This run uses the IHP SG13G2 PDK with a modified .lib file. The gates' delay, capacitance and power values were changed, so the results differ from those of the original IHP SG13G2. The other PDK files (.lef, .gds, wire RC) are unchanged.

[src/rtl/alu_serial_deser.sv]
`default_nettype none
// ============================================================================
//  Module      : alu_serial_deser
//  Description : Input stage of the serial ALU. Deserialises 11-bit frames
//                from the 1-bit sin stream into {B,A,op} packets, checks
//                framing, CRC4 and opcode, and presents either a decoded
//                packet or an error code to the ALU core over valid/ready.
//  Revision    : 1.0 - initial release
// ============================================================================
module alu_serial_deser #(
  parameter int DATA_W = 32
) (
  input  logic              clk,
  input  logic              rst,
  input  logic              sin,
  output logic              out_valid,
  input  logic              out_ready,
  output logic [DATA_W-1:0] out_a,
  output logic [DATA_W-1:0] out_b,
  output logic [2:0]        out_op,
  output logic [2:0]        out_err,
  output logic              overrun
);

  localparam int             NFR   = 2 * DATA_W / 8;
  localparam int             CW    = $clog2(NFR + 1);
  localparam logic [CW-1:0]  NFR_C = CW'(NFR);
  localparam int             PW    = 2 * DATA_W;

  localparam logic [1:0] S_IDLE = 2'd0;
  localparam logic [1:0] S_FLAG = 2'd1;
  localparam logic [1:0] S_PAY  = 2'd2;
  localparam logic [1:0] S_STOP = 2'd3;

  localparam logic [2:0] ERR_DATA = 3'b100;
  localparam logic [2:0] ERR_CRC  = 3'b010;
  localparam logic [2:0] ERR_OP   = 3'b001;

  // CRC4, polynomial x^4+x+1, initial value 0, message consumed MSB first
  function automatic logic [3:0] crc4(input logic [PW+3:0] msg);
    logic [3:0] c;
    logic       fb;
    c = 4'h0;
    for (int i = PW + 3; i >= 0; i--) begin
      fb = c[3] ^ msg[i];
      c  = {c[2:0], 1'b0} ^ {2'b00, fb, fb};
    end
    return c;
  endfunction

  logic [1:0]        state_q, state_d;
  logic              armed_q;      // start detection enabled
  logic              flag_q;       // 1 = CMD frame
  logic [2:0]        bitcnt_q;
  logic [7:0]        shreg_q;
  logic [CW-1:0]     dcnt_q;
  logic [PW-1:0]     pkt_q;        // {B,A}, bytes shifted in MSB-first

  // Completed result, registered one cycle before it reaches the output stage
  logic              res_vld_q;
  logic [DATA_W-1:0] res_a_q, res_b_q;
  logic [2:0]        res_op_q, res_err_q;

  logic              out_valid_q, overrun_q;
  logic [DATA_W-1:0] out_a_q, out_b_q;
  logic [2:0]        out_op_q, out_err_q;

  // Frame-level decisions taken while sampling the stop bit
  logic              fire;
  logic              shift_en;
  logic [2:0]        err;
  logic [2:0]        cmd_op;
  logic [3:0]        cmd_crc;
  logic              op_ok;
  logic              load;

  assign cmd_op  = shreg_q[6:4];
  assign cmd_crc = shreg_q[3:0];
  assign op_ok   = (cmd_op == 3'b000) || (cmd_op == 3'b001) ||
                   (cmd_op == 3'b100) || (cmd_op == 3'b101);

  // Bit FSM state register
  always_ff @(posedge clk) begin
    if (rst) state_q <= S_IDLE;
    else     state_q <= state_d;
  end

  // Bit FSM next-state: start bit is sampled in IDLE only once re-armed
  always_comb begin
    state_d = state_q;
    case (state_q)
      S_IDLE: if (armed_q && !sin) state_d = S_FLAG;
      S_FLAG: state_d = S_PAY;
      S_PAY:  if (bitcnt_q == 3'd7) state_d = S_STOP;
      S_STOP: state_d = S_IDLE;
      default: state_d = S_IDLE;
    endcase
  end

  // Bit FSM outputs: classify the frame at its stop bit, highest-priority error first
  always_comb begin
    fire     = 1'b0;
    shift_en = 1'b0;
    err      = 3'b000;
    if (state_q == S_STOP) begin
      if (!sin) begin
        fire = 1'b1;
        err  = ERR_DATA;
      end else if (!flag_q) begin
        if (dcnt_q == NFR_C) begin
          fire = 1'b1;
          err  = ERR_DATA;
        end else begin
          shift_en = 1'b1;
        end
      end else if (dcnt_q != NFR_C) begin
        fire = 1'b1;
        err  = ERR_DATA;
      end else if (cmd_crc != crc4({pkt_q, 1'b1, cmd_op})) begin
        fire = 1'b1;
        err  = ERR_CRC;
      end else if (!op_ok) begin
        fire = 1'b1;
        err  = ERR_OP;
      end else begin
        fire = 1'b1;
      end
    end
  end

  // Frame capture, packet assembly and result staging
  always_ff @(posedge clk) begin
    if (rst) begin
      armed_q   <= 1'b1;
      flag_q    <= 1'b0;
      bitcnt_q  <= 3'd0;
      shreg_q   <= 8'h00;
      dcnt_q    <= '0;
      pkt_q     <= '0;
      res_vld_q <= 1'b0;
      res_a_q   <= '0;
      res_b_q   <= '0;
      res_op_q  <= 3'b000;
      res_err_q <= 3'b000;
    end else begin
      case (state_q)
        S_IDLE: if (!armed_q && sin) armed_q <= 1'b1;
        S_FLAG: begin
          flag_q   <= sin;
          bitcnt_q <= 3'd0;
        end
        S_PAY: begin
          shreg_q  <= {shreg_q[6:0], sin};
          bitcnt_q <= bitcnt_q + 3'd1;
        end
        default: ;
      endcase

      if (shift_en) begin
        pkt_q  <= {pkt_q[PW-9:0], shreg_q};
        dcnt_q <= dcnt_q + CW'(1);
      end

      if (fire) begin
        dcnt_q <= '0;
        pkt_q  <= '0;
        // An error frame may leave sin low; ignore it until a 1 is seen
        if (err != 3'b000) armed_q <= 1'b0;
      end

      res_vld_q <= fire;
      if (fire) begin
        res_err_q <= err;
        res_a_q   <= (err == 3'b000) ? pkt_q[DATA_W-1:0]  : '0;
        res_b_q   <= (err == 3'b000) ? pkt_q[PW-1:DATA_W] : '0;
        res_op_q  <= (err == 3'b000) ? cmd_op             : 3'b000;
      end
    end
  end

  // A staged result loads only into an empty slot or one being consumed this cycle
  assign load = res_vld_q && (!out_valid_q || out_ready);

  // Output holding register with valid/ready handshake and overrun flag
  always_ff @(posedge clk) begin
    if (rst) begin
      out_valid_q <= 1'b0;
      overrun_q   <= 1'b0;
      out_a_q     <= '0;
      out_b_q     <= '0;
      out_op_q    <= 3'b000;
      out_err_q   <= 3'b000;
    end else begin
      overrun_q <= res_vld_q && out_valid_q && !out_ready;
      if (load) begin
        out_valid_q <= 1'b1;
        out_a_q     <= res_a_q;
        out_b_q     <= res_b_q;
        out_op_q    <= res_op_q;
        out_err_q   <= res_err_q;
      end else if (out_valid_q && out_ready) begin
        out_valid_q <= 1'b0;
      end
    end
  end

  assign out_valid = out_valid_q;
  assign out_a     = out_a_q;
  assign out_b     = out_b_q;
  assign out_op    = out_op_q;
  assign out_err   = out_err_q;
  assign overrun   = overrun_q;

endmodule
`default_nettype wire

[config.mk]
export PLATFORM = ihp-sg13g2
export DESIGN_NAME = alu_serial_deser
export DESIGN_NICKNAME = d
export VERILOG_FILES = /design/src/rtl/alu_serial_deser.sv
export SDC_FILE = /design/constraint.sdc
export NUM_CORES = 1
export LEC_CHECK = 0
export ABC_AREA = 0
export BUFFER_PORTS_ARGS = -buffer_cell sg13g2_buf_2
export CORE_UTILIZATION = 55
export DETAILED_ROUTE_END_ITERATION = 8
export LIB_FILES = /design/modified/sg13g2_stdcell_typ_1p20V_25C.lib
export PLACE_DENSITY = 0.86
export SETUP_SLACK_MARGIN = 0.4
export SLEW_MARGIN = 10
export SYNTH_ARGS = -nofsm -noshare
export SYNTH_HDL_FRONTEND = slang
export SYNTH_SLANG_ARGS = --single-unit
export TNS_END_PERCENT = 5
[constraint.sdc]
create_clock -name clk -period 4.8 [get_ports clk]
set_clock_uncertainty 0.05 [all_clocks]
set_input_delay 0.48 -clock clk [delete_from_list [all_inputs] [get_ports clk]]
set_output_delay 0.48 -clock clk [all_outputs]
set_load 0.05 [all_outputs]
[ihp-sg13g2_excerpts/config.mk]
# From ihp-sg13g2/config.mk (excerpt)
# The design's config.mk overrides what is set with ?=.
export DONT_USE_CELLS += \
sg13g2_lgcp_1 \
sg13g2_sighold \
sg13g2_slgcp_1 \
sg13g2_dfrbp_2
export IO_PLACER_V ?= Metal2
export IO_PLACER_H ?= Metal3
export CORE_MARGIN ?= 17.5
export PLACE_DENSITY ?= 0.65
export MIN_ROUTING_LAYER    ?= Metal2
export MAX_ROUTING_LAYER    ?= Metal5
[ihp-sg13g2_excerpts/tech.lef]
# From ihp-sg13g2/lef/sg13g2_tech.lef (excerpt)
LAYER Metal2
  TYPE ROUTING ;
  DIRECTION VERTICAL ;
  PITCH 0.48 ;
  WIDTH 0.20 ;
END Metal2
LAYER Metal3
  TYPE ROUTING ;
  DIRECTION HORIZONTAL ;
  PITCH 0.42 ;
  WIDTH 0.20 ;
END Metal3
LAYER Metal4
  TYPE ROUTING ;
  DIRECTION VERTICAL ;
  PITCH 0.48 ;
  WIDTH 0.20 ;
END Metal4
LAYER Metal5
  TYPE ROUTING ;
  DIRECTION HORIZONTAL ;
  PITCH 0.42 ;
  WIDTH 0.20 ;
END Metal5
# From ihp-sg13g2/lef/sg13g2_stdcell.lef (excerpt)
SITE CoreSite
  CLASS CORE ;
  SIZE 0.48 BY 3.78 ;
END CoreSite
[ihp-sg13g2_excerpts/setRC.tcl]
# From ihp-sg13g2/setRC.tcl (excerpt)
# Resistance in kohm and capacitance in pF, per um of wire. Final timing uses extracted values instead.
set_layer_rc -layer Metal2 -resistance 2.53519E-03 -capacitance 1.69121E-04
set_layer_rc -layer Metal3 -resistance 1.54329E-03 -capacitance 1.82832E-04
set_layer_rc -layer Metal4 -resistance 6.31424E-04 -capacitance 1.66454E-04
set_layer_rc -layer Metal5 -resistance 6.84051E-04 -capacitance 8.57431E-05
set_wire_rc -signal -resistance 2.07259E-03 -capacitance 1.73072E-04
set_wire_rc -clock -resistance 2.48603E-03 -capacitance 1.44812E-04
[ihp-sg13g2_excerpts/modified/cells.lib]
/* Modified .lib (not the original IHP SG13G2 values) */
/* An excerpt, not the whole library; the values are the modified ones that the flow read. Cells:
   for some kinds of gate, the type with the most instances after synthesis of the first run. It
   also covers part of the worst setup path after layout of the first run. Some of that path's arcs
   have their delay table, with only the index points near the path's slews and loads. Of an arc's
   conditions, only those that set its delay on the path are kept. The other tables are samples, cut
   to their first index points. Other cells, attributes and tables are omitted. */
/* /design/modified/sg13g2_stdcell_typ_1p20V_25C.lib (modified) */
library (sg13g2_stdcell_typ_1p20V_25C) {
  delay_model : table_lookup;
  capacitive_load_unit (1,pf);
  leakage_power_unit : "1pW";
  time_unit : "1ns";
  voltage_unit : "1V";
  nom_voltage : 1.2;
  power_lut_template (POWER_7x7ds1) {
    variable_1 : input_transition_time;
    variable_2 : total_output_net_capacitance;
  }
  lu_table_template (TIMING_DELAY_7x7ds1) {
    variable_1 : input_net_transition;
    variable_2 : total_output_net_capacitance;
  }
  power_lut_template (passive_POWER_7x1ds1) {
    variable_1 : input_transition_time;
  }
  cell (sg13g2_a21oi_1) {
    area : 9.072;
    cell_leakage_power : 62.9624;
    pin (Y) {
      direction : "output";
      function : "!((A1*A2)+B1)";
      timing () {
        related_pin : "A1";
        timing_sense : negative_unate;
        timing_type : combinational;
        cell_rise (TIMING_DELAY_7x7ds1) {
          index_1 ("0.0186, 0.0966");
          index_2 ("0.001, 0.0234");
          values ( \
            "0.0511321, 0.194786", \
            "0.0791861, 0.230167" \
          );
        }
      }
    }
    pin (A1) {
      direction : "input";
      capacitance : 0.00310434;
    }
    pin (A2) {
      direction : "input";
      capacitance : 0.00314097;
    }
    pin (B1) {
      direction : "input";
      capacitance : 0.00296464;
    }
  }
  cell (sg13g2_and2_1) {
    area : 9.072;
    cell_leakage_power : 70.1811;
    pin (X) {
      direction : "output";
      function : "(A*B)";
      timing () {
        related_pin : "A";
        timing_sense : positive_unate;
        timing_type : combinational;
        cell_rise (TIMING_DELAY_7x7ds1) {
          index_1 ("0.0186, 0.0966");
          index_2 ("0.001, 0.0234, 0.039");
          values ( \
            "0.0868497, 0.176957, 0.234208", \
            "0.129018, 0.220401, 0.277552" \
          );
        }
      }
    }
    pin (A) {
      direction : "input";
      capacitance : 0.00302565;
    }
    pin (B) {
      direction : "input";
      capacitance : 0.00301798;
    }
  }
  cell (sg13g2_buf_1) {
    area : 7.2576;
    cell_leakage_power : 83.8409;
    pin (X) {
      direction : "output";
      function : "A";
    }
    pin (A) {
      direction : "input";
      capacitance : 0.00310084;
    }
  }
  cell (sg13g2_buf_2) {
    area : 9.072;
    pin (X) {
      direction : "output";
      function : "A";
      timing () {
        related_pin : "A";
        timing_sense : positive_unate;
        timing_type : combinational;
        cell_fall (TIMING_DELAY_7x7ds1) {
          index_1 ("0.0186, 0.0966, 0.174");
          index_2 ("0.0468, 0.078");
          values ( \
            "0.186303, 0.239713", \
            "0.243426, 0.296965", \
            "0.282579, 0.33635" \
          );
        }
      }
    }
    pin (A) {
      direction : "input";
      capacitance : 0.00358839;
    }
  }
  cell (sg13g2_dfrbpq_1) {
    area : 48.9888;
    cell_leakage_power : 204.206;
    pin (Q) {
      direction : "output";
      function : "IQ";
      timing () {
        related_pin : "CLK";
        timing_sense : non_unate;
        timing_type : rising_edge;
        cell_rise (TIMING_DELAY_7x7ds1) {
          index_1 ("0.0186, 0.0966");
          index_2 ("0.0234, 0.039, 0.0648");
          values ( \
            "0.279161, 0.333739, 0.424295", \
            "0.327225, 0.381949, 0.472054" \
          );
        }
      }
    }
    pin (CLK) {
      direction : "input";
      capacitance : 0.00307434;
      internal_power () {
        rise_power (passive_POWER_7x1ds1) {
          index_1 ("0.0186, 0.0966, 0.174");
          values ( \
            "0.010384, 0.0100209, 0.0100457" \
          );
        }
      }
    }
    pin (D) {
      direction : "input";
      capacitance : 0.00157578;
    }
    pin (RESET_B) {
      direction : "input";
      capacitance : 0.00564619;
    }
    ff (IQ,IQN) {
      clear : "RESET_B'";
      clocked_on : "CLK";
      next_state : "D";
    }
  }
  cell (sg13g2_inv_1) {
    area : 5.4432;
    cell_leakage_power : 24.5712;
    pin (Y) {
      direction : "output";
      function : "!(A)";
      timing () {
        related_pin : "A";
        timing_sense : negative_unate;
        timing_type : combinational;
        cell_rise (TIMING_DELAY_7x7ds1) {
          index_1 ("0.0186, 0.0966");
          index_2 ("0.001, 0.0234");
          values ( \
            "0.0252946, 0.104423", \
            "0.0489951, 0.156676" \
          );
        }
      }
    }
    pin (A) {
      direction : "input";
      capacitance : 0.0031542;
    }
  }
  cell (sg13g2_mux2_1) {
    area : 18.144;
    cell_leakage_power : 88.682;
    pin (X) {
      direction : "output";
      function : "(!S*A0)+(S*A1)";
      timing () {
        related_pin : "S";
        timing_sense : negative_unate;
        timing_type : combinational;
        when : "(A0 * !A1)";
        cell_fall (TIMING_DELAY_7x7ds1) {
          index_1 ("0.174, 0.3294, 0.6408");
          index_2 ("0.001, 0.0234");
          values ( \
            "0.264774, 0.35504", \
            "0.306581, 0.396975", \
            "0.367731, 0.458158" \
          );
        }
      }
    }
    pin (A0) {
      direction : "input";
      capacitance : 0.00380935;
    }
    pin (A1) {
      direction : "input";
      capacitance : 0.00395192;
    }
    pin (S) {
      direction : "input";
      capacitance : 0.00691892;
    }
  }
  cell (sg13g2_nand2_1) {
    area : 7.2576;
    cell_leakage_power : 32.4982;
    pin (Y) {
      direction : "output";
      function : "!(A*B)";
      internal_power () {
        related_pin : "B";
        rise_power (POWER_7x7ds1) {
          index_1 ("0.0186, 0.0966, 0.174");
          index_2 ("0.001, 0.0234");
          values ( \
            "0.00191815, 0.00206323", \
            "0.00176814, 0.00192937", \
            "0.00188254, 0.00186873" \
          );
        }
      }
    }
    pin (A) {
      direction : "input";
      capacitance : 0.00268391;
    }
    pin (B) {
      direction : "input";
      capacitance : 0.00276965;
    }
  }
  cell (sg13g2_nand2_2) {
    area : 10.8864;
    pin (Y) {
      direction : "output";
      function : "!(A*B)";
      timing () {
        related_pin : "B";
        timing_sense : negative_unate;
        timing_type : combinational;
        cell_fall (TIMING_DELAY_7x7ds1) {
          index_1 ("0.0966, 0.174");
          index_2 ("0.001, 0.0468");
          values ( \
            "0.099225, 0.294365", \
            "0.122356, 0.348946" \
          );
        }
      }
    }
    pin (A) {
      direction : "input";
      capacitance : 0.00520021;
    }
    pin (B) {
      direction : "input";
      capacitance : 0.00531321;
    }
  }
  cell (sg13g2_nor3_1) {
    area : 9.072;
    cell_leakage_power : 33.2794;
    pin (Y) {
      direction : "output";
      function : "!(A+B+C)";
      timing () {
        related_pin : "B";
        timing_sense : negative_unate;
        timing_type : combinational;
        cell_rise (TIMING_DELAY_7x7ds1) {
          index_1 ("0.0186, 0.0966");
          index_2 ("0.001, 0.0234");
          values ( \
            "0.0720421, 0.272867", \
            "0.0974477, 0.301883" \
          );
        }
      }
    }
    pin (A) {
      direction : "input";
      capacitance : 0.00286043;
    }
    pin (B) {
      direction : "input";
      capacitance : 0.00287115;
    }
    pin (C) {
      direction : "input";
      capacitance : 0.00275382;
    }
  }
  cell (sg13g2_o21ai_1) {
    area : 9.072;
    cell_leakage_power : 44.324;
    pin (Y) {
      direction : "output";
      function : "!((A1+A2)*B1)";
      timing () {
        related_pin : "A2";
        timing_sense : negative_unate;
        timing_type : combinational;
        cell_rise (TIMING_DELAY_7x7ds1) {
          index_1 ("0.174, 0.3294, 0.6408");
          index_2 ("0.001, 0.0234");
          values ( \
            "0.200803, 0.530571", \
            "0.255903, 0.65026", \
            "0.337225, 0.841356" \
          );
        }
      }
    }
    pin (A1) {
      direction : "input";
      capacitance : 0.00397843;
    }
    pin (A2) {
      direction : "input";
      capacitance : 0.00394191;
    }
    pin (B1) {
      direction : "input";
      capacitance : 0.00378736;
    }
  }
  cell (sg13g2_or2_1) {
    area : 9.072;
    cell_leakage_power : 44.809;
    pin (X) {
      direction : "output";
      function : "(A+B)";
      timing () {
        related_pin : "A";
        timing_sense : positive_unate;
        timing_type : combinational;
        cell_rise (TIMING_DELAY_7x7ds1) {
          index_1 ("0.0186, 0.0966, 0.174");
          index_2 ("0.001, 0.0234");
          values ( \
            "0.0980781, 0.212873", \
            "0.162743, 0.278449", \
            "0.204445, 0.321663" \
          );
        }
      }
    }
    pin (A) {
      direction : "input";
      capacitance : 0.00237;
    }
    pin (B) {
      direction : "input";
      capacitance : 0.00220524;
    }
  }
  cell (sg13g2_tiehi) {
    area : 7.2576;
    cell_leakage_power : 32.517;
    pin (L_HI) {
      direction : "output";
      function : "1";
    }
  }
  cell (sg13g2_xnor2_1) {
    area : 14.5152;
    cell_leakage_power : 75.9591;
    pin (Y) {
      direction : "output";
      function : "!(A^B)";
      timing () {
        related_pin : "B";
        timing_sense : positive_unate;
        timing_type : combinational;
        when : "A";
        cell_rise (TIMING_DELAY_7x7ds1) {
          index_1 ("0.0966, 0.174, 0.3294");
          index_2 ("0.001, 0.0234");
          values ( \
            "0.144477, 0.242873", \
            "0.175218, 0.274902", \
            "0.21864, 0.321919" \
          );
        }
      }
      internal_power () {
        related_pin : "B";
        rise_power (POWER_7x7ds1) {
          index_1 ("0.0186, 0.0966");
          index_2 ("0.001, 0.0234");
          values ( \
            "0.00572736, 0.00570355", \
            "0.00548458, 0.00559809" \
          );
        }
      }
    }
    pin (A) {
      direction : "input";
      capacitance : 0.00545314;
    }
    pin (B) {
      direction : "input";
      capacitance : 0.00493566;
    }
  }
}
Results with the modified .lib:
Word level (Yosys, flattened, before mapping)
Index checks and enable logic that the tools add are counted.
- bitwise gates (word level): 133
- muxes and demuxes: 28
- reductions and logical operators: 22
- equality and inequality tests: 12
- add/sub/neg operators: 2
- operators by type and width (cell ; count):
    XOR 4 x 2 -> 4 bit ; 66
    two-way mux 32 bit ; 2
    XOR 1 bit ; 64
    two-way mux 3 bit ; 6
    two-way mux 1 bit ; 15
    == test 3 bit, second input constant ; 3
    case mux 2 bit (4 select lines) ; 1
    logical AND 1 bit ; 6
    logical NOT 3 bit ; 2
    two-way mux 2 bit ; 3
    case mux 3 bit (2 select lines) ; 1
    adder 4 x 1 -> 4 bit, second input constant ; 1
    == test 2 bit, second input constant ; 2
    == test 4 bit, second input constant ; 1
    logical NOT 1 bit ; 4
    logical OR 1 bit ; 4
    != test 2 bit, second input constant ; 2
    != test 4 bit ; 1
    != test 4 bit, second input constant ; 1
    nonzero test 2 bit ; 2
    adder 3 x 1 -> 3 bit, second input constant ; 1
    == test 3 x 1 -> 1 bit, second input constant ; 1
    nonzero test 3 bit ; 1
    XOR 3 x 2 -> 3 bit ; 1
    6 further kinds ; 6
- register bits after elaboration: 226
- output and inout port bits: 72
- input bits: 4

Depth between registers and ports, before layout
Gate-level depths: netlist of the first run.
- depth after elaboration: 141
- mapped depth: 14

Worst setup path before layout of the first run
OpenSTA, ideal clock, no wires.
- path type: register -> register
- from: reg pkt_q[42]
- to: reg res_a_q[0]
- arrival time: 3.104 ns
- path slack: 1.465 ns
- buffers on the path: 2
- setup time: 0.181 ns
- period minus slack after synthesis: 3.335 ns
- stages on the path, launching flop included: 15
- cell sequence: dfrbpq_1 xnor2_1 xnor2_1 xnor2_1 xnor2_1 xnor2_1 xnor2_1 xnor2_1 xnor2_1 mux2_1 nor3_1 nand2_2 buf_4 buf_8 o21ai_1
- cells in the longest elaborated chain, start to end: 71
- elaborated cells between the ends (all ways): 99
- ends and longest elaborated chain (item ; RTL line ; source):
    from (decl) ; 57 ; logic [PW-1:0] pkt_q;
    from (signal assigned) ; 160 ; pkt_q <= {pkt_q[PW-9:0], shreg_q};
    XOR 1 bit (*) ; 45 ; fb = c[3] ^ msg[i];
    XOR 4 x 2 -> 4 bit (*) (3 in a row) ; 46 ; c = {c[2:0], 1'b0} ^ {2'b00, fb, fb};
    XOR 1 bit or XOR 4 x 2 -> 4 bit (tied branches) ; 45, 46 ;
    XOR 4 x 2 -> 4 bit (*) (3 in a row) ; 46 ;
    XOR 1 bit or XOR 4 x 2 -> 4 bit (tied branches) ; 45, 46 ;
    XOR 4 x 2 -> 4 bit (*) (3 in a row) ; 46 ;
    XOR 1 bit or XOR 4 x 2 -> 4 bit (tied branches) ; 45, 46 ;
    XOR 4 x 2 -> 4 bit (*) (3 in a row) ; 46 ;
    [47 not listed] ; - ;
    != test 4 bit (*) ; 119 ; end else if (cmd_crc != crc4({pkt_q, 1'b1, cmd_op})) begin
    two-way mux 2 bit (*) ; 119 ;
    two-way mux 3 bit (*) ; 116 ; end else if (dcnt_q != NFR_C) begin
    two-way mux 3 bit (*) ; 109 ; end else if (!flag_q) begin
    two-way mux 3 bit (*) ; 106 ; if (!sin) begin
    two-way mux 3 bit (*) ; 105 ; if (state_q == S_STOP) begin
    logical NOT 3 bit (*) ; 174 ; res_a_q <= (err == 3'b000) ? pkt_q[DATA_W-1:0] : '0;
    two-way mux 32 bit (*) ; 174 ;
    to (signal assigned) ; 174 ;
    to (decl) ; 61 ; logic [DATA_W-1:0] res_a_q, res_b_q;
Every way passes the cells marked *; elsewhere a longest branch is shown, timed or not.
A chain may end at the register's enable or synchronous reset.

Worst setup path after layout of the first run
- from: reg pkt_q[57]
- to: reg res_b_q[2]
- cells in the longest elaborated chain, start to end: 91
- elaborated cells between the ends (all ways): 129
- ends and longest elaborated chain (item ; RTL line ; source):
    XOR 1 bit (*) ; 45 ;
    XOR 4 x 2 -> 4 bit (*) (3 in a row) ; 46 ;
    XOR 1 bit or XOR 4 x 2 -> 4 bit (tied branches) ; 45, 46 ;
    XOR 4 x 2 -> 4 bit (*) (3 in a row) ; 46 ;
    XOR 1 bit or XOR 4 x 2 -> 4 bit (tied branches) ; 45, 46 ;
    XOR 4 x 2 -> 4 bit (*) (3 in a row) ; 46 ;
    XOR 1 bit or XOR 4 x 2 -> 4 bit (tied branches) ; 45, 46 ;
    XOR 4 x 2 -> 4 bit (*) (3 in a row) ; 46 ;
    [67 not listed] ; - ;
    != test 4 bit (*) ; 119 ;
    two-way mux 2 bit (*) ; 119 ;
    two-way mux 3 bit (*) ; 116 ;
    two-way mux 3 bit (*) ; 109 ;
    two-way mux 3 bit (*) ; 106 ;
    two-way mux 3 bit (*) ; 105 ;
    logical NOT 3 bit (*) ; 175 ; res_b_q <= (err == 3'b000) ? pkt_q[PW-1:DATA_W] : '0;
    two-way mux 32 bit (*) ; 175 ;
    to (signal assigned) ; 175 ;
    to (decl) ; 61 ;
Marked as above.

The excerpt's cells in the synthesized netlist of the first run
- instances and area (cell type ; count ; total area (um2)):
    nand2_1 ; 292 ; 2119.2
    dfrbpq_1 ; 226 ; 11071.5
    a21oi_1 ; 150 ; 1360.8
    xnor2_1 ; 124 ; 1799.9
    inv_1 ; 72 ; 391.9
    buf_1 ; 71 ; 515.3
    o21ai_1 ; 69 ; 626.0
    nor3_1 ; 10 ; 90.7
    and2_1 ; 6 ; 54.4
    or2_1 ; 3 ; 27.2
    mux2_1 ; 2 ; 36.3
    buf_2 ; 2 ; 18.1
    nand2_2 ; 1 ; 10.9
    tiehi ; 1 ; 7.3
    types not in the excerpt (14) ; 111 ; 1148.5
    total ; 1140 ; 19278.0

Cell delays on the worst setup path of the routed design of the first run
Loads are pin plus wire capacitance. Wire resistance can move a delay away from a plain table lookup.
- path type: register -> register
- clock arrival at the launching flip-flop: 0.5379 ns
- arcs (cell type ; timing arc ; transitions ; input wire delay (ns) ; input transition (ns) ; fanout ; load (pF) ; arc delay (ns) ; output arrival (ns)):
    dfrbpq_1 ; CLK -> Q ; rise -> rise ; 0.0000 ; 0.0428 ; 4 ; 0.0297 ; 0.3161 ; 0.8540
    xnor2_1 ; A -> Y ; rise -> rise ; 0.0002 ; 0.1590 ; 1 ; 0.0116 ; 0.2367 ; 1.0909
    xnor2_1 ; B -> Y ; rise -> rise ; 0.0002 ; 0.1949 ; 1 ; 0.0049 ; 0.1985 ; 1.2897
    buf_2 ; A -> X ; rise -> rise ; 0.0000 ; 0.1389 ; 3 ; 0.0290 ; 0.2286 ; 1.5184
    xnor2_1 ; A -> Y ; rise -> rise ; 0.0007 ; 0.1078 ; 1 ; 0.0066 ; 0.1791 ; 1.6982
    xnor2_1 ; A -> Y ; rise -> rise ; 0.0000 ; 0.1575 ; 2 ; 0.0184 ; 0.2997 ; 1.9979
    xnor2_1 ; A -> Y ; rise -> rise ; 0.0003 ; 0.2843 ; 1 ; 0.0066 ; 0.2370 ; 2.2353
    xnor2_1 ; B -> Y ; rise -> rise ; 0.0001 ; 0.1564 ; 1 ; 0.0067 ; 0.1933 ; 2.4287
    xnor2_1 ; A -> Y ; rise -> rise ; 0.0001 ; 0.1470 ; 2 ; 0.0138 ; 0.2523 ; 2.6810
    xnor2_1 ; A -> Y ; rise -> rise ; 0.0001 ; 0.2222 ; 1 ; 0.0130 ; 0.2726 ; 2.9538
    mux2_1 ; S -> X ; rise -> fall ; 0.0003 ; 0.2147 ; 2 ; 0.0094 ; 0.3096 ; 3.2636
    nor3_1 ; B -> Y ; fall -> rise ; 0.0001 ; 0.0752 ; 1 ; 0.0086 ; 0.1598 ; 3.4235
    nand2_2 ; B -> Y ; rise -> fall ; 0.0001 ; 0.1601 ; 3 ; 0.0139 ; 0.1804 ; 3.6040
    buf_2 ; A -> X ; fall -> fall ; 0.0001 ; 0.1147 ; 7 ; 0.0510 ; 0.2588 ; 3.8629
    buf_1 ; A -> X ; fall -> fall ; 0.0014 ; 0.1336 ; 8 ; 0.0357 ; 0.2733 ; 4.1376
    o21ai_1 ; A2 -> Y ; fall -> rise ; 0.0004 ; 0.1772 ; 1 ; 0.0038 ; 0.2438 ; 4.3818
- arrival time: 4.3819 ns
- required time: 5.0860 ns
- path slack: 0.7041 ns

Results with the modified .lib:
==> results of run 1 <==
-- timing repair --
item                       4_1_cts  5_1_grt
hold buffers                     0        0
gates resized for setup          0        8
setup buffers                    0        1
setup endpoints to repair        0       53
-- worst max-delay path, delay by kind of cell (launching register included) --
| family | cells | cell delay [ns] |
|---|---|---|
| flops | 1 | 0.32 |
| mux | 1 | 0.31 |
| xor+xnor | 8 | 1.87 |
| buf+inv | 3 | 0.76 |
| simple gates | 2 | 0.34 |
| compound gates | 1 | 0.24 |
-- routing by layer --
metal / global-route usage / vias up / part of all wire
Metal5: 0 / - / 0.00071
Metal4: 0.000622 / 6 / 0.041
Metal3: 0.138 / 223 / 0.40
Metal2: 0.242 / 3628 / 0.56
Metal1: - / 4359 / -
-- power by group through the flow --
stage	logic, W	clock network [W]	registers [W]
after floorplan	0.0000522	0	0.00242
after global placement	0.0000686	0	0.00242
after detailed placement	0.0000703	0	0.00242
after CTS	0.0000712	0.00147	0.00239
after global routing	0.0000863	0.00155	0.00239
final	0.0000761	0.00146	0.00239
-- Yosys cell counts, types with 5 or more instances --
| cell | count | area (um^2) |
|---|---|---|
| and2_1 | 6 | 54.4 |
| nand3_1 | 69 | 626 |
| buf_1 | 71 | 515 |
| xor2_1 | 10 | 145 |
| xnor2_1 | 124 | 1800 |
| nand2_1 | 292 | 2120 |
| o21ai_1 | 69 | 626 |
| nor3_1 | 10 | 90.7 |
| a21oi_1 | 150 | 1360 |
| nor2_1 | 7 | 50.8 |
| dfrbpq_1 | 226 | 11100 |
| inv_1 | 72 | 392 |
| nand2b_1 | 5 | 45.4 |
-- registers in the layout (all words and copies together) (netlist names), 4 cells and up --
| register | flops |
|---|---|
| pkt_q | 64 |
| out_a | 32 |
| out_b | 32 |
| res_a_q | 32 |
| res_b_q | 32 |
| shreg_q | 8 |
| dcnt_q | 4 |
-- metrics by stage --
step | util | std cells | power, W
finish | 0.679 | 1504 | 0.00393
global route | 0.679 | 1504 | 0.00402
CTS | 0.678 | 1503 | 0.00393
detailed placement | 0.628 | 1461 | 0.00249
global placement | 0.628 | 1461 | 0.00249
floorplan | - | 1365 | 0.00247
-- cells by family (layout without fill, tap and decap cells) --
| group | after synthesis | after routing | synth area share |
|---|---|---|---|
| AO/OA/AOI/OAI | 222 | 222 | 0.105 |
| AND/OR/NAND/NOR | 405 | 405 | 0.164 |
| multiplexers | 2 | 2 | 0.00188 |
| buffers and inverters | 150 | 289 | 0.0536 |
| flip-flops | 226 | 226 | 0.574 |
| other | 1 | 226 | 0.000376 |
| XOR/XNOR | 134 | 134 | 0.101 |
-- worst max-delay path by stage --
stage               cells past startpoint  slack [ns]     endpoint
global placement                       14        0.72  res_a_q[16]
finish                                 15        0.70   res_b_q[2]
global route                           15        0.37   res_b_q[2]
floorplan                              14        1.47   res_a_q[0]
detailed placement                     14        0.56  res_a_q[18]
CTS                                    14        0.44  res_a_q[18]
-- final cells by class --
class,instances,area (um^2)
Timing Repair Buffer,175,1490
Inverter,72,392
Tie cell,226,1640
Sequential cell,226,11100
Fill cell,1637,11100
Clock buffer,42,1710
Multi-Input combinational cell,763,7170
==> results.txt, run 1 <==
outcome: completed
VDD IR max: 3.38 mV
total grt overflow: 0
worst-skew pair later-pin latency: 0.54 ns
P_leak: 449 nW
CP max stage delay: 0.32 ns
critical path launch point type: flip-flop
first-pass GRT wire length: 54.6 mm
cell count after synthesis: 1140
cell chosen for the clock root: buf_8
Max-Cap Viols: 0
setup violators final: 0
Area Overhead vs Synth: 21.7%
DRT Pass-1 Iters: 5
Slew Limit Fails: 0
R2R Path Start: pkt_q[57]
FF-to-FF End: res_b_q[2]
Comb power frac: 0.019
critical path's slowest cell: dfrbpq_1
worst r2r path cells: 15
CP startpoint: pkt_q[57]
register share of total power: 0.608
routed wire length: 33.8 mm
Initial DRC Count: 392
Max H-tree Level: 3
Metal2 WL: 18.8 mm
setup ws final: 0.704 ns
initial core utilization: 0.557
cell internal pwr: 0.00321 W
most frequent cells in the layout: nand2_1 (292), dfrbpq_1 (226), tiehi (226)
Metal3 WL: 13.6 mm
Req. time, crit path: 5.09 ns
IO buf count: 75
flops & latches, synth: 226
Hold Crit Start: rst
Hold Crit Class: input port to flip-flop
most common cell after layout, fill and taps aside: nand2_1
Synth warnings: 1
hold_ws: 0.132 ns
CP Max Fanout: 8
Sw Pwr: 0.000717 W
Slew @ Worst Pin: 0.476 ns
Tap Cells: 0
initial antenna violation count: 0
Via Count: 8216
Worst-path clk slew: 0.04 ns
clock share of power: 0.372
share of layout cells above drive strength 1: 0.0878
CTS tree: done
Vias/cell: 5.46
Die Height: 222 um
die area: 49400 um^2
Core Region: 34600 um^2
Post-DP Area: 21700 um^2
crit path kind: flip-flop to flip-flop
fin crit period: 4.10 ns
drc violations: 0
Tcrit/Tclk final: 0.853
setup tns final: 0 ns
IO Pins: 76
Critical Path Most Common Cell: xnor2_1
Post-Syn Area: 19300 um^2
post-route cell area: 23500 um^2
routed wl Metal4: 1.40 mm
WP data arrival: 4.38 ns
Rows: 49
hold path endpoint: out_b[30]
fmax: 244 MHz
top_reg_cell synth: dfrbpq_1
sequential area share after synthesis: 0.574
die width: 222 um
relative slew slack: 0.810
# diodes: 0
CTS Buf Count: 38
crit-path cells: xnor2_1 -> xnor2_1 -> buf_2 -> xnor2_1 -> xnor2_1 -> xnor2_1 -> xnor2_1 -> xnor2_1 -> xnor2_1 -> mux2_1 -> nor3_1 -> nand2_2 -> buf_2 -> buf_1 -> o21ai_1
DR WL/cell: 22.5 um
Avg Inst Size Synth: 16.9 um^2
Critical Path End Type: flip-flop
Yosys cell types: 28
Pwr Density: 167 nW/um^2
post-route ant nets: 0
hpwl dp: 25.7 mm
hold depth: 2
endpoints failing hold: 0
Nets: 1506
RSZ-0062 raised after global routing: true
pin count of the biggest net entering global routing: 9
CTS max path bufs: 3
vias in the first global route: 8451
Sw Share: 0.182
R2R setup slack: 0.70 ns
Clock Sinks: 226
Placer Congestion: 0.484
Place WS: 0.556 ns
Total GRT Usage: 0.0925
max-fanout violation count: 0
(Power assumes the default switching activity.)
==> inputs of run 2 (changes only) <==
--- a/config.mk
+++ b/config.mk
@@ -7,10 +7,10 @@
 export LEC_CHECK = 0
 export ABC_AREA = 0
 export BUFFER_PORTS_ARGS = -buffer_cell sg13g2_buf_2
-export CORE_UTILIZATION = 55
+export CORE_UTILIZATION = 60
 export DETAILED_ROUTE_END_ITERATION = 8
 export LIB_FILES = /design/modified/sg13g2_stdcell_typ_1p20V_25C.lib
-export PLACE_DENSITY = 0.86
+export PLACE_DENSITY = 0.92
 export SETUP_SLACK_MARGIN = 0.4
 export SLEW_MARGIN = 10
 export SYNTH_ARGS = -nofsm -noshare
Results with the modified .lib:
==> run 2 against run 1 <==
Net effect:
- sequential cell count unchanged
- sequential share of layout area up 0.14 points
- fmax down 2.5%
- sequential power about the same
- hold slack worse by 0.016 ns
- critical endpoint is now res_a_q[8]
- core utilization up 5.9 points
- global-route usage up 1.2 points
==> results.txt, run 2 (synthesis gave the netlist of run 1 again) <==
Critical Path Most Common Cell: xnor2_1
CP Max Fanout: 7 (-1)
R2R Path Start: pkt_q[60]
Area Overhead vs Synth: 21.4%
CP startpoint: pkt_q[60]
drc violations: 0 (unchanged)
die area: 45900 um^2 (-7.0%)
most common cell after layout, fill and taps aside: nand2_1
RSZ-0062 raised after global routing: true
most frequent cells in the layout: nand2_1 (292), dfrbpq_1 (226), tiehi (226)
Reg area: 11100 um^2 (unchanged)
setup ws final: 0.600 ns (-0.104 ns)
Req. time, crit path: 5.07 ns (-0.02 ns)
max reg flops: 64 (unchanged)
setup violators final: 0 (unchanged)
Max-Cap Viols: 0 (unchanged)
Die Height: 214 um (-3.6%)
endpoints failing hold: 0 (unchanged)
relative slew slack: 0.808 (-0.00187)
post-route ant nets: 0 (unchanged)
routed wire length: 35.7 mm (+5.4%)
Clock Sinks: 226 (unchanged)
cts hold-fix bufs: 0 (unchanged)
Nets: 1505 (-0.066%)
Slew Limit Fails: 0 (unchanged)
VDD IR max: 4.09 mV (+21%)
register with the most flip-flops: pkt_q
Via Count: 8441 (+2.7%)
IO Pins: 76 (unchanged)
Place WS: 0.495 ns (-0.0611 ns)
fmax: 238 MHz (-2.5%)
initial antenna violation count: 0 (unchanged)
Slew @ Worst Pin: 0.481 ns (+0.00470 ns)
worst r2r path cells: 15 (unchanged)
die width: 214 um (-3.6%)
Max H-tree Level: 3 (unchanged)
# diodes: 0 (unchanged)
Final Non-Filler Cells: 1503 (-0.066%)
worst-skew pair later-pin latency: 0.54 ns (about the same)
total grt overflow: 0 (unchanged)
CTS tree: done
area of the multi-input gates: 7170 um^2 (unchanged)
first-pass GRT wire length: 57.3 mm (+5.0%)
Rows: 47 (-4.1%)
R2R setup slack: 0.60 ns (-0.10 ns)
max-fanout violation count: 0 (unchanged)
placed cells: 1459 (-0.14%)
Tcrit/Tclk final: 0.875 (+0.0218)
cell chosen for the clock root: buf_8
P_leak: 366 nW (-19%)
vias in the first global route: 8617 (+2.0%)
Metal2 WL: 20.2 mm (+7.4%)
critical path launch point type: flip-flop
hold depth: 2 (unchanged)
Initial DRC Count: 469 (+20%)
WP data arrival: 4.47 ns (+0.09 ns)
Critical Path End Type: flip-flop
Worst-path clk slew: 0.04 ns (about the same)
CTS Buf Count: 38 (unchanged)
Core Region: 31700 um^2 (-8.3%)
Metal3 WL: 13.9 mm (+2.5%)
DR WL/cell: 23.7 um (+5.4%)
Tot Pwr: 0.00393 W (about the same)
routed wl Metal4: 1.45 mm (+3.7%)
DRT Pass-1 Iters: 5 (unchanged)
share of layout cells above drive strength 1: 0.0838 (-0.00393)
Pwr Density: 168 nW/um^2 (+0.24%)
Placer Congestion: 0.491 (+1.4%)
Tap Cells: 0 (unchanged)
Setup crit end: res_a_q[8]
pin count of the biggest net entering global routing: 9 (unchanged)
Total GRT Usage: 0.105 (+0.0124)
fin crit period: 4.20 ns (+0.104 ns)
setup tns final: 0 ns (unchanged)
initial core utilization: 0.608 (+0.0503)
CP max stage delay: 0.32 ns (about the same)
critical path's slowest cell: xnor2_1
FF-to-FF End: res_a_q[8]
Vias/cell: 5.62 (+2.8%)
outcome: completed
crit-path cells: xnor2_1 -> xnor2_1 -> xnor2_1 -> xnor2_1 -> buf_2 -> xor2_1 -> xnor2_1 -> xnor2_1 -> xnor2_1 -> nand3_1 -> nand2_1 -> nand2_2 -> buf_1 -> buf_1 -> o21ai_1
CTS max path bufs: 3 (unchanged)
Hold Crit Class: input port to flip-flop
IO buf count: 75 (unchanged)
crit path kind: flip-flop to flip-flop
FILL cells: 1292 (-21%)
hpwl dp: 26.1 mm (+1.4%)
==> run 2: cell types whose count changed in the layout (fill, tap and decap cells not counted) <==
cell   change
buf_8      -4
buf_4      +1
buf_1      +5
buf_2      -3
==> run 2: what timing repair did <==
| action | in CTS | in global routing |
|---|---|---|
| endpoints found under the hold margin | 0 | 0 |
| pin swaps | 1 | 5 |
| resized for setup | 1 | 3 |
| setup buffers | 0 | 2 |
| endpoints found under the setup margin | 1 | 41 |
==> run 2: report_power, final <==
part / internal (W) / total, W / switching (W)
Clock: 0.000811 / 0.00146 / 0.000648
Sequential: 0.00239 / 0.00239 / 0.00000214
Combinational: 0.0000101 / 0.0000765 / 0.0000663
Total: 0.00321 / 0.00393 / 0.000716
==> run 2: worst min path at each step <==
stage | startpoint | endpoint
after floorplan | res_op_q[1] | res_op_q[1]
after global placement | res_op_q[1] | res_op_q[1]
after detailed placement | res_vld_q | overrun
after CTS | rst | out_err[2]
after global routing | rst | out_err[2]
final | rst | out_err[2]
==> run 2: worst max-delay path: cells and delay by family, from the launching register on <==
family	cells	cell delay, ns
AOI/OAI and AO/OA	1	0.31
buffers and inverters	3	0.80
DFF	1	0.30
xor gates and xnor gates	8	1.93
and+or+nand+nor	3	0.61
==> run 2: through the flow <==
step	utilization	hold WS, ns	instance area, um^2
after floorplan	-	0.282	20900
after global placement	0.683	0.296	21700
after detailed placement	0.683	0.323	21700
after CTS	0.737	0.0896	23400
after global routing	0.738	0.0775	23400
final	0.738	0.116	23400
==> run 2: metal layers <==
| metal | vias to the layer above | share of wire | GRT usage |
|---|---|---|---|
| Metal1 | 4352 | - | - |
| Metal2 | 3836 | 0.57 | 0.284 |
| Metal3 | 248 | 0.39 | 0.148 |
| Metal4 | 5 | 0.041 | 0.00183 |
| Metal5 | - | 0.0014 | 0 |
==> run 2: final cells by class <==
type                            instances  share of cell area
Tie cell                              226              0.0701
Clock buffer                           42              0.0731
Multi-Input combinational cell        763               0.306
Sequential cell                       226               0.473
Inverter                               72              0.0168
Timing Repair Buffer                  174              0.0606
==> inputs of run 3 (changes only) <==
--- a/config.mk
+++ b/config.mk
@@ -11,6 +11,7 @@
 export DETAILED_ROUTE_END_ITERATION = 8
 export LIB_FILES = /design/modified/sg13g2_stdcell_typ_1p20V_25C.lib
 export PLACE_DENSITY = 0.92
+export REMOVE_ABC_BUFFERS = 1
 export SETUP_SLACK_MARGIN = 0.4
 export SLEW_MARGIN = 10
 export SYNTH_ARGS = -nofsm -noshare
Results with the modified .lib:
==> run 3 against run 2 <==
Net effect:
- cell count increased by 0.27%
- global-route usage decreased by 0.098 points
- sequential share of layout area decreased by 0.062 points
- via count decreased by 0.26%
- die area unchanged
- power about the same
- register-to-register slack about the same
- non-clock buffer count increased by 4
- critical path depth decreased by 1
- sequential power about the same
- core utilization increased by 0.097 points
- fmax decreased by 0.20%
==> results.txt, run 3 (synthesis gave the netlist of run 1 again) <==
outcome: completed
Rows: 47 (unchanged)
Total GRT Usage: 0.104 (-0.000980)
die width: 214 um (unchanged)
Vias/cell: 5.59 (-0.53%)
Place WS: 0.541 ns (+0.0453 ns)
Initial DRC Count: 522 (+11%)
RSZ-0062 raised after global routing: true
# diodes: 0 (unchanged)
fin crit period: 4.21 ns (+0.00850 ns)
critical path launch point type: flip-flop
most frequent cells in the layout: nand2_1 (292), dfrbpq_1 (226), tiehi (226)
crit path kind: flip-flop to flip-flop
CP Max Fanout: 8 (+1)
Worst-path clk slew: 0.04 ns (about the same)
pin count of the biggest net entering global routing: 9 (unchanged)
setup violators final: 0 (unchanged)
initial core utilization: 0.608 (unchanged)
DRT Pass-1 Iters: 5 (unchanged)
fmax: 238 MHz (-0.20%)
CTS tree: done
Tcrit/Tclk final: 0.877 (+0.00177)
Die Height: 214 um (unchanged)
routed wire length: 35.9 mm (+0.66%)
hpwl dp: 26.4 mm (+1.3%)
FILL cells: 1307 (+1.2%)
post-route ant nets: 0 (unchanged)
share of layout cells above drive strength 1: 0.0843 (+0.000441)
Placer Congestion: 0.486 (-1.1%)
Req. time, crit path: 5.07 ns (about the same)
post-route cell area: 23400 um^2 (+0.13%)
endpoints failing hold: 0 (unchanged)
P_leak: 363 nW (-0.76%)
drc violations: 0 (unchanged)
hold_ws: 0.207 ns (+0.0914 ns)
CTS max path bufs: 3 (unchanged)
initial antenna violation count: 0 (unchanged)
first-pass GRT wire length: 56.2 mm (-1.9%)
Nets: 1509 (+0.27%)
Slew Limit Fails: 0 (unchanged)
setup ws final: 0.591 ns (-0.00850 ns)
WP data arrival: 4.48 ns (about the same)
CTS Buf Count: 38 (unchanged)
relative slew slack: 0.813 (+0.00470)
Area Overhead vs Synth: 21.5%
Critical Path End Type: flip-flop
vias in the first global route: 8430 (-2.2%)
Hold Crit Class: input port to flip-flop
Tap Cells: 0 (unchanged)
die area: 45900 um^2 (unchanged)
DR WL/cell: 23.8 um (+0.39%)
IO buf count: 75 (unchanged)
IO Pins: 76 (unchanged)
total grt overflow: 0 (unchanged)
Max H-tree Level: 3 (unchanged)
Via Count: 8419 (-0.26%)
VDD IR max: 3.28 mV (-20%)
Max-Cap Viols: 0 (unchanged)
Slew @ Worst Pin: 0.469 ns (-0.0118 ns)
most common cell after layout, fill and taps aside: nand2_1
Clock Sinks: 226 (unchanged)
Post-DP Area: 21700 um^2 (about the same)
cell chosen for the clock root: buf_8
Pwr Density: 168 nW/um^2 (about the same)
worst-skew pair later-pin latency: 0.54 ns (about the same)
max-fanout violation count: 0 (unchanged)
cts hold-fix bufs: 0 (unchanged)
register with the most flip-flops: pkt_q
Core Region: 31700 um^2 (unchanged)
max reg flops: 64 (unchanged)
==> run 3: repair_timing <==
action / in CTS / in global routing
setup endpoints to repair: 0 / 62
hold endpoints to repair: 0 / 0
resized for setup: 0 / 10
setup buffers: 0 / 4
==> run 3: critical path, cell delays in order, from the launching register on <==
cell and delay [ns]:
dfrbpq_1 0.32, xnor2_1 0.32, xnor2_1 0.35, xnor2_1 0.23
xnor2_1 0.20, xnor2_1 0.31, xnor2_1 0.36, xnor2_1 0.24
xnor2_1 0.22, mux2_1 0.31, nor3_1 0.17, nand2_2 0.16
buf_2 0.26, buf_2 0.25, o21ai_1 0.24
==> run 3: worst paths after layout <==
path / slack, ns / cells after the start / end / startpoint
worst max-delay path: 0.59 / 14 / res_b_q[0] / pkt_q[56]
worst min-delay path: 0.21 / 2 / out_b[3] / rst
worst max register to register: 0.59 / 14 / res_b_q[0] / pkt_q[56]
worst min register to register: 0.32 / 1 / res_op_q[1] / res_op_q[1]
==> run 3: per-layer routing <==
layer   global-route usage  wire, um
Metal5                   0        36
Metal4             0.00935      2120
Metal3               0.144     13900
Metal2               0.277     19900
==> run 3: cell type report <==
class | count | area [um^2] | area share
timing repair buffer | 178 | 1450 | 0.0619
sequential | 226 | 11100 | 0.473
multi-input combinational | 763 | 7170 | 0.306
tie | 226 | 1640 | 0.0700
clock buffer | 42 | 1710 | 0.0730
inverter | 72 | 392 | 0.0167
==> run 3: power by group <==
group / internal (W) / switching, W / total, W
clock: 0.000811 / 0.000652 / 0.00146
sequential: 0.00239 / 0.00000238 / 0.00239
combinational: 0.00000981 / 0.0000660 / 0.0000759
total: 0.00321 / 0.000720 / 0.00393
==> run 3: stage by stage <==
stage | std cells | total power (W) | utilization | TNS [ns]
finish | 1507 | 0.00393 | 0.739 | 0
global route | 1507 | 0.00401 | 0.739 | 0
CTS | 1503 | 0.00393 | 0.737 | 0
detailed placement | 1461 | 0.00249 | 0.683 | 0
global placement | 1461 | 0.00249 | 0.683 | 0
floorplan | 1287 | 0.00246 | - | -2.03
